`config.mk`:
```
export PLATFORM = asap7
export DESIGN_NAME = z80_io_cycle_master
export DESIGN_NICKNAME = d
export VERILOG_FILES = /design/src/rtl/z80_io_cycle_master_pkg.sv /design/src/rtl/z80_wait_timer.sv /design/src/rtl/z80_io_cycle_master.sv
export SDC_FILE = /design/constraint.sdc
export NUM_CORES = 1
export LEC_CHECK = 0
export ABC_AREA = 0
export BUFFER_PORTS_ARGS = -buffer_cell BUFx4_ASAP7_75t_R
export CAP_MARGIN = 15
export CORE_MARGIN = 2.5
export CORE_UTILIZATION = 45
export CORNER = TC
export DETAILED_ROUTE_END_ITERATION = 10
export GPL_ROUTABILITY_DRIVEN = 0
export PLACE_DENSITY = 0.76
export SYNTH_ARGS = -nofsm -noshare
export SYNTH_HDL_FRONTEND = slang
export SYNTH_SLANG_ARGS = --single-unit
```
`constraint.sdc`:
```
# times in ps, capacitances in fF
create_clock -name i_clk -period 650 [get_ports i_clk]
set_input_delay 65 -clock i_clk [delete_from_list [all_inputs] [get_ports i_clk]]
set_output_delay 65 -clock i_clk [all_outputs]
set_load 5 [all_outputs]
```
`src/rtl/z80_io_cycle_master_pkg.sv`:
```
// rtl/z80_io_cycle_master_pkg.sv - shared Z80 bus definitions: state encoding, strobe levels, T-state counts
`ifndef Z80_BUS_DEFS_SV
`define Z80_BUS_DEFS_SV

package z80_io_cycle_master_pkg;

   typedef enum logic [2:0] {
      ST_IDLE = 3'd0,
      ST_T1   = 3'd1,
      ST_T2   = 3'd2,
      ST_TWA  = 3'd3,
      ST_TW   = 3'd4,
      ST_T3   = 3'd5
   } io_state_t;

   localparam logic STROBE_IDLE   = 1'b1;
   localparam logic STROBE_ACTIVE = 1'b0;

   // Minimum bus-cycle lengths, shared with the memory and M1 masters.
   localparam int TSTATES_IO_MIN  = 4;
   localparam int TSTATES_MEM_MIN = 3;

endpackage

`endif

```
`src/rtl/z80_wait_timer.sv`:
```
// rtl/z80_wait_timer.sv - TW-state counter with MAX_WAIT compare and sticky timeout flag
module z80_wait_timer #(
   parameter int MAX_WAIT = 255
) (
   input  logic clk,
   input  logic reset,
   input  logic clear,
   input  logic inc,
   input  logic expire,
   output logic at_max,
   output logic timed_out
);

   localparam int CW = (MAX_WAIT < 1) ? 1 : $clog2(MAX_WAIT + 1);
   localparam logic [CW-1:0] CNT_LIMIT = CW'(MAX_WAIT);
   localparam logic [CW-1:0] CNT_SAT   = '1;

   logic [CW-1:0] count;

   // Saturates rather than wrapping so an unbounded wait never aliases to a small count.
   always_ff @(posedge clk) begin
      if (reset || clear) begin
         count     <= '0;
         timed_out <= 1'b0;
      end else begin
         if (inc && (count != CNT_SAT))
            count <= count + CW'(1);
         if (expire)
            timed_out <= 1'b1;
      end
   end

   assign at_max = (MAX_WAIT != 0) && (count == CNT_LIMIT);

endmodule

```
`src/rtl/z80_io_cycle_master.sv`:
```
// rtl/z80_io_cycle_master.sv - Z80 I/O read/write bus-cycle master with WAIT_n and wait timeout
// Optional auto wait state (TWA) after T2 when Z80_IO_MASTER_AUTO_WAIT_EN is defined.
module z80_io_cycle_master
   import z80_io_cycle_master_pkg::*;
#(
   parameter int MAX_WAIT = 255
) (
   input  logic        i_clk,
   input  logic        i_reset,
   input  logic        i_req,
   input  logic        i_we,
   input  logic [15:0] i_addr,
   input  logic [7:0]  i_wdata,
   output logic        o_ready,
   output logic        o_ack,
   output logic        o_timeout,
   output logic [7:0]  o_rdata,
   output logic [15:0] o_addr,
   output logic [7:0]  o_data,
   output logic        o_data_oe,
   input  logic [7:0]  i_data,
   output logic        o_iorq_n,
   output logic        o_rd_n,
   output logic        o_wr_n,
   input  logic        i_wait_n
);

   io_state_t state, state_next;
   logic      we_q;
   logic      accept;
   logic      we_next;
   logic      strobe_on;
   logic      oe_next;
   logic      iorq_n_next, rd_n_next, wr_n_next;
   logic      tmr_clear, tmr_inc, tmr_expire, tmr_at_max, tmr_flag;

   z80_wait_timer #(.MAX_WAIT(MAX_WAIT)) u_wait_timer (
      .clk       (i_clk),
      .reset     (i_reset),
      .clear     (tmr_clear),
      .inc       (tmr_inc),
      .expire    (tmr_expire),
      .at_max    (tmr_at_max),
      .timed_out (tmr_flag)
   );

   assign o_ready = (state == ST_IDLE);

   always_comb begin
      state_next = state;
      accept     = 1'b0;
      tmr_clear  = 1'b0;
      tmr_inc    = 1'b0;
      tmr_expire = 1'b0;
      case (state)
         ST_IDLE: begin
            if (i_req) begin
               state_next = ST_T1;
               accept     = 1'b1;
               tmr_clear  = 1'b1;
            end
         end
         ST_T1: state_next = ST_T2;
`ifdef Z80_IO_MASTER_AUTO_WAIT_EN
         ST_T2: state_next = ST_TWA;
         ST_TWA: begin
`else
         ST_T2, ST_TWA: begin
`endif
            if (!i_wait_n) begin
               state_next = ST_TW;
               tmr_inc    = 1'b1;
            end else begin
               state_next = ST_T3;
            end
         end
         ST_TW: begin
            if (i_wait_n) begin
               state_next = ST_T3;
            end else if (tmr_at_max) begin
               state_next = ST_T3;
               tmr_expire = 1'b1;
            end else begin
               tmr_inc = 1'b1;
            end
         end
         ST_T3:   state_next = ST_IDLE;
         default: state_next = ST_IDLE;
      endcase

      // Bus levels are computed for the state being entered so they can be registered.
      we_next     = accept ? i_we : we_q;
      strobe_on   = (state_next == ST_T2) || (state_next == ST_TWA) ||
                    (state_next == ST_TW) || (state_next == ST_T3);
      oe_next     = (state_next != ST_IDLE) && we_next;
      iorq_n_next = strobe_on ? STROBE_ACTIVE : STROBE_IDLE;
      rd_n_next   = (strobe_on && !we_next) ? STROBE_ACTIVE : STROBE_IDLE;
      wr_n_next   = (strobe_on && we_next) ? STROBE_ACTIVE : STROBE_IDLE;
   end

   always_ff @(posedge i_clk) begin
      if (i_reset) begin
         state     <= ST_IDLE;
         we_q      <= 1'b0;
         o_addr    <= '0;
         o_data    <= '0;
         o_data_oe <= 1'b0;
         o_iorq_n  <= STROBE_IDLE;
         o_rd_n    <= STROBE_IDLE;
         o_wr_n    <= STROBE_IDLE;
         o_ack     <= 1'b0;
         o_timeout <= 1'b0;
         o_rdata   <= '0;
      end else begin
         state     <= state_next;
         if (accept) begin
            we_q   <= i_we;
            o_addr <= i_addr;
            o_data <= i_wdata;
         end
         o_data_oe <= oe_next;
         o_iorq_n  <= iorq_n_next;
         o_rd_n    <= rd_n_next;
         o_wr_n    <= wr_n_next;
         o_ack     <= (state == ST_T3);
         o_timeout <= (state == ST_T3) && tmr_flag;
         if ((state == ST_T3) && !we_q)
            o_rdata <= i_data;
      end
   end

endmodule

```
==> impl_metrics.yaml, run 1 <==
floorplanning:
  floorplan.initialDensity: 0.4791
  io_pins: 76
  dieArea_um2: 176.1
  coreArea_um2: 64.27
  die_width_um: 13.27
  fp.dieH_um: 13.27
  num_rows: 29
route:
  first_pass_iters: 2
  drt-total-wl_um: 669
  drc: 0
  vias: 2155
  via_per_inst: 5.920
  drt_iter0_drc: 96
  wire_per_inst_um: 1.838
  ant_nets: 0
  wl_m2_um: 218
  wl_m4_um: 140
  route.m3.wl_um: 260
  maxUsedRoutingLayer: "M5"
power_and_ir_drop:
  max-vdd-ir-drop_v: 0.001121
  p_leak_nw: 38.22
  p_per_area_nw_per_um2: 5061
layout:
  syn_to_final_growth_pct: 28.31
  final_util: 0.6148
  fillers: 350
  diodes: 0
  drive_above_1_share: 0.5229
  final_nets: 342
cts:
  cts-root-buf: "BUFx2"
  ctsResizeCount: 0
  cts_buffers: 5
  clock_latency_ps: 58
  postCtsSetupBuffers: 0
  cts.htree.levels: 2
  cts_sinks: 51
  clk_pin_slew_ps: 47
  clock_path_buffers: 2
  cts-hold-fix-buffers: 0
  cts_tree: "done"
setup_path:
  arrival_ps: 242
  critical-path-max-stage-delay_ps: 91
  critPathSlowestCell: "DFFHQNx1"
  crit_type: "register to primary output"
  crit_fanout: 9
  start_kind: "register"
  crit_required_ps: 585
  cp_cell_sequence: "AND3x1 > BUFx4"
  crit_path_end_kind: "primary output"
synth:
  synth-seq-cells: 51
  yosysSeqAreaShare: 0.4830
  syn_nets: 274
  ys_warn_count: 1
  avgSynthCellArea_um2: 0.1299
  synth_cells: 237
  synth_cell_types: 25
  mappedNetlistArea_um2: 30.79
sta:
  finalHoldViolations: 0
  tns_ps: 0
  worstMarginPinSlew_ps: 190.1
  rsz0062_at_grt: "no"
  max_freq_mhz: 3259
  skew_ps: 5.573
  maxSlewViolCount: 0
  min_period_ps: 306.8
  slew_headroom: 0.4060
  timing.final.crit_share: 0.4721
  finalSetupViolCount: 0
flow_run:
  cap_violations: 0
outcome:
  status: "finished, final reports clean"
grt:
  grt_max_degree: 36
  grt.total_usage: 0.04523
  first_global_vias: 2068
  grt-ovfl-total: 0
  grt_pass1_wl_mm: 1.029
placement:
  dp_hpwl_um: 524.9
  port_buffers: 75
worst_hold_path:
  hold_path.class: "primary input to register"
==> final cells by class <==
| type | instances | area, um2 | share of cell area |
|---|---|---|---|
| inverter | 50 | 2.216 | 0.05609 |
| tap | 58 | 1.691 | 0.04280 |
| multi-input combinational | 122 | 12.41 | 0.3140 |
| clock inverter | 2 | 0.1895 | 0.004797 |
| sequential | 51 | 14.87 | 0.3764 |
| clock buffer | 6 | 0.4811 | 0.01218 |
| timing repair buffer | 75 | 7.655 | 0.1937 |
==> worst max-delay path, delay by kind of cell, from the launching register on <==
kind | cells | cell delay [ps]
buffers and inverters | 1 | 40
AND/OR/NAND/NOR | 1 | 49
flip-flops | 1 | 91
==> registers in the layout, indices dropped and copies added, names as in the netlist, 3 cells and up <==
name / flops
o_addr: 16
o_data: 8
o_rdata: 8
state: 3
u_wait_timer.count: 8
==> cell families after synthesis <==
logic type	share of synthesized area
AO/OA/AOI/OAI	0.1918
AND/OR/NAND/NOR	0.2060
flip-flops	0.4830
buffers and inverters	0.1141
XOR/XNOR	0.005208
==> synthesized netlist by cell type, drive strengths merged <==
master | count | area, um2
AND2 | 4 | 0.3499
OR5 | 1 | 0.1166
OR2 | 26 | 2.274
OA211 | 37 | 4.316
OR3 | 6 | 0.5249
OA21 | 3 | 0.3062
XOR2 | 1 | 0.1604
NAND2 | 15 | 1.371
OAI21 | 4 | 0.4666
AO221 | 1 | 0.1458
AOI21 | 2 | 0.2333
OR4 | 6 | 0.6707
DFFHQN | 51 | 14.87
INV | 50 | 2.216
BUF | 14 | 1.298
AO21 | 5 | 0.4374
NOR3 | 1 | 0.1604
NOR2 | 5 | 0.4374
AND3 | 5 | 0.4374
==> cell usage in the layout, fill, tap and decap left out, drive strengths merged <==
cell type  netlist  layout
AND2             4       4
AND3             5       5
AO21             5       5
AO221            1       1
AOI21            2       2
BUF             14      81
DFFHQN          51      51
INV             50      52
NAND2           15      15
NOR2             5       5
NOR3             1       1
OA21             3       3
OA211           37      37
OAI21            4       4
OR2             26      26
OR3              6       6
OR4              6       6
OR5              1       1
XOR2             1       1
==> report_power, final <==
group	internal, W	switching, W
Sequential	0.000102	0.00000286
Clock	0.0000125	0.0000311
Combinational	0.0000255	0.0000264
==> routing by layer <==
layer / vias up / track usage
M3: 134 / 0.07118
M6: 0 / 0
M7: - / 0
M4: 45 / 0.05436
M2: 1076 / 0.07997
M5: 0 / 0.02192
M1: 900 / -
==> final timing paths <==
path	cells past startpoint	end	slack, ps	startpoint
min	2	state[2]$_SDFF_PP0_	21	i_reset
min reg2reg	1	u_wait_timer.timed_out$_SDFFE_PP0P_	52	u_wait_timer.timed_out$_SDFFE_PP0P_
max	2	o_ready	343	state[2]$_SDFF_PP0_
max reg2reg	5	we_q$_SDFF_PP0_	367	state[2]$_SDFF_PP0_
==> stage by stage <==
| stage | hold WS [ps] | cells | worst slack, ps | area [um2] | total power, W |
|---|---|---|---|---|---|
| detailed placement | 53.28 | 356 | 370.7 | 38.84 | 0.0001611 |
| global route | 18.44 | 364 | 333.5 | 39.51 | 0.0002062 |
| global placement | 52.87 | 356 | 373.1 | 38.84 | 0.0001609 |
| CTS | 19.40 | 364 | 342.8 | 39.51 | 0.0002016 |
| floorplan | 51.06 | 237 | 394.3 | 30.79 | 0.0001431 |
| finish | 21.21 | 364 | 343.2 | 39.51 | 0.0002000 |
(Power assumes the default switching activity.)
==> inputs of run 2 (changes only) <==
Settings changed: ABC_AREA 0 to 1, PLACE_DENSITY 0.76 to 0.78.
Clock period 650 ps to 280 ps, I/O delays scaled along.
==> run 2 against run 1 <==
Against the previous run: non-clock buffer count increased by 15; sequential power increased by 130%; die area increased by 3.6%; synthesized cell count increased by 7.2%; register-to-register slack got worse by 350 ps; combinational power increased to 2.6 times the previous value; setup slack got worse by 320 ps; clock-buffer cell count increased by 1; first-iteration DRC count decreased by 63%; via count increased by 6.4%; flip-flop and latch count unchanged; core utilization increased by 1.5 points.
==> impl_metrics.yaml, run 2 <==
cts:
  clock_path_buffers: 2
  cts.htree.levels: 2
  cts-root-buf: "BUFx2"
  clk_pin_slew_ps: 48
  cts_buffers: 5
  postCtsSetupBuffers: 0
  cts_tree: "done"
  cts_sinks: 51
  clock_latency_ps: 58
synth:
  synth_cells: 254
  synth_area_leaders: "DFFHQNx1, OA21x2, INVx1"
  synth_top_area_frac: 0.4564
  synth_common_cells: "INVx1, DFFHQNx1, OA21x2, NAND2x1"
  ys_warn_count: 1
  synth_ff_type: "DFFHQNx1"
  mappedNetlistArea_um2: 32.59
  yosysTopAreaCell: "DFFHQNx1"
  avgSynthCellArea_um2: 0.1283
  async_reset_ff_frac: 0
  yosysSeqAreaShare: 0.4564
  synth-seq-cells: 51
  synth_most_common_cell: "INVx1"
  syn_nets: 291
  synth_cell_types: 22
setup_path:
  path_buf_inv: 2
  crit_fanout: 6
  crit_path_end_kind: "register"
  crit_required_ps: 323
  critical-path-max-stage-delay_ps: 76
  crit_type: "register to register"
  r2r-start: "state[1]$_SDFF_PP0_"
  crit_family: "flip-flops"
  reg2reg_to: "u_wait_timer.count[1]$_SDFFE_PP0P_"
  r2r_setup_slack_ps: 20
  cp_cell_sequence: "INVx1 > NAND2x1 > OA21x2 > NOR2x1 > BUFx3 > OR2x2 > AOI21x1"
  start_kind: "register"
  arrival_ps: 302
  reg2reg_depth: 7
  critPathSlowestCell: "DFFHQNx1"
route:
  drt-total-wl_um: 711
  drt_iter0_drc: 36
  vias: 2292
  first_pass_iters: 3
  wire_per_inst_um: 1.769
  drc: 0
  via_per_inst: 5.701
  ant_nets: 0
power_and_ir_drop:
  max-vdd-ir-drop_v: 0.002442
  p_leak_nw: 40.83
  p_per_area_nw_per_um2: 11130
sta:
  finalSetupViolCount: 0
  skew_ps: 5.556
  maxSlewViolCount: 0
  slew_headroom: 0.7404
  min_period_ps: 259.8
  rsz0062_at_grt: "no"
  max_freq_mhz: 3849
  timing.final.crit_share: 0.9279
  worstMarginPinSlew_ps: 83.06
  finalHoldViolations: 0
  tns_ps: 0
floorplanning:
  io_pins: 76
  floorplan.initialDensity: 0.4776
  num_rows: 30
  fp.dieH_um: 13.51
  dieArea_um2: 182.5
  coreArea_um2: 68.23
  die_width_um: 13.51
layout:
  final_common_cell: "BUFx4"
  diodes: 0
  drive_above_1_share: 0.5117
  stdcell_count: 402
  syn_to_final_growth_pct: 31.95
  regMostFlops: "o_addr"
  final_cell_mix: "BUFx4, INVx1, DFFHQNx1, OA21x2, NAND2x1"
  largest_reg_flops: 16
  final_nets: 378
  fillers: 359
outcome:
  status: "finished, final reports clean"
flow_run:
  cap_violations: 0
worst_hold_path:
  holdCritStartpoint: "i_addr[4]"
  holdPathStages: 3
  hold_path.class: "primary input to register"
  whs_endpoint: "o_addr[4]$_SDFFE_PP0P_"
grt:
  grt.total_usage: 0.04763
  grt_pass1_wl_mm: 1.108
  first_global_vias: 2187
  grt_max_degree: 37
  grt-ovfl-total: 0
placement:
  dp_hpwl_um: 575.7
  post-place-cells: 384
  port_buffers: 75
run 2: cell types whose count changed in the layout (fill, tap and decap cells not counted), sizes merged, moves of 3 or more:
cell / delta
XOR2: +3
OA211: -29
INV: +3
OA21: +46
BUF: +16
AOI21: +11
OR4: -6
AO21: -3
NOR2: +10
OR2: -24
NAND2: +9
run 2: report_power, final:
part | total (W) | internal [W] | switching (W) | leakage, nW
logic | 0.000135 | 0.0000650 | 0.0000702 | 28.8
registers | 0.000242 | 0.000236 | 0.00000624 | 11.4
clock network | 0.000101 | 0.0000307 | 0.0000708 | 0.674
run 2: metal layers:
metal  track usage  wire length, um
M7               0                0
M6               0                0
M5         0.03231               85
M4         0.02318               73
M3         0.08643              293
M2         0.09326              258
run 2: cell type report:
type | count | area, um2 | area share
clock buffer | 7 | 0.5540 | 0.01289
clock inverter | 1 | 0.1021 | 0.002374
inverter | 54 | 2.391 | 0.05561
multi-input combinational | 139 | 14.45 | 0.3360
sequential | 51 | 14.87 | 0.3459
tap | 60 | 1.750 | 0.04069
timing repair buffer | 90 | 8.879 | 0.2065
run 2: metrics by stage:
| stage | power (W) | cell area, um2 | worst slack (ps) | util | hold WS [ps] |
|---|---|---|---|---|---|
| 6_report | 0.0004787 | 43.00 | 20.17 | 0.6301 | 4.893 |
| 3_5_place_dp | 0.0003868 | 41.61 | 24.69 | 0.6098 | 53.79 |
| 3_3_place_gp | 0.0003859 | 41.61 | 30.42 | 0.6098 | 53.98 |
| 4_1_cts | 0.0004822 | 42.85 | 20.53 | 0.6280 | 0.2258 |
| 5_1_grt | 0.0004934 | 43.00 | 9.985 | 0.6301 | 0.1887 |
| 2_1_floorplan | 0.0003416 | 32.59 | 32.57 | - | 47.40 |
run 2: logic make-up (layout without fill, tap and decap cells):
logic type,count (synthesis),after routing,share of synthesized area
xor gates and xnor gates,4,4,0.01969
and+or+nand+nor,57,57,0.1682
buffers and inverters,64,152,0.1002
DFF,51,51,0.4564
AOI/OAI and AO/OA,78,78,0.2555
run 2: worst max path at each step:
stage	startpoint	to	slack (ps)	cells past startpoint
floorplan	state[2]$_SDFF_PP0_	o_data[1]$_SDFFE_PP0P_	33	6
global placement	state[2]$_SDFF_PP0_	o_addr[1]$_SDFFE_PP0P_	30	6
detailed placement	state[2]$_SDFF_PP0_	o_addr[1]$_SDFFE_PP0P_	25	6
CTS	state[2]$_SDFF_PP0_	o_addr[1]$_SDFFE_PP0P_	21	6
global route	state[2]$_SDFF_PP0_	o_addr[6]$_SDFFE_PP0P_	10	6
finish	state[1]$_SDFF_PP0_	u_wait_timer.count[1]$_SDFFE_PP0P_	20	7
run 2: timing repair:
action / CTS / global route
gates resized for setup: 0 / 0
endpoints found under the hold margin: 11 / 2
setup endpoints to repair: 0 / 0
hold buffers: 8 / 2
run 2: worst min-delay path, stage by stage:
cell    delay, ps
BUFx4          21
OA21x2         23
OA21x2         15
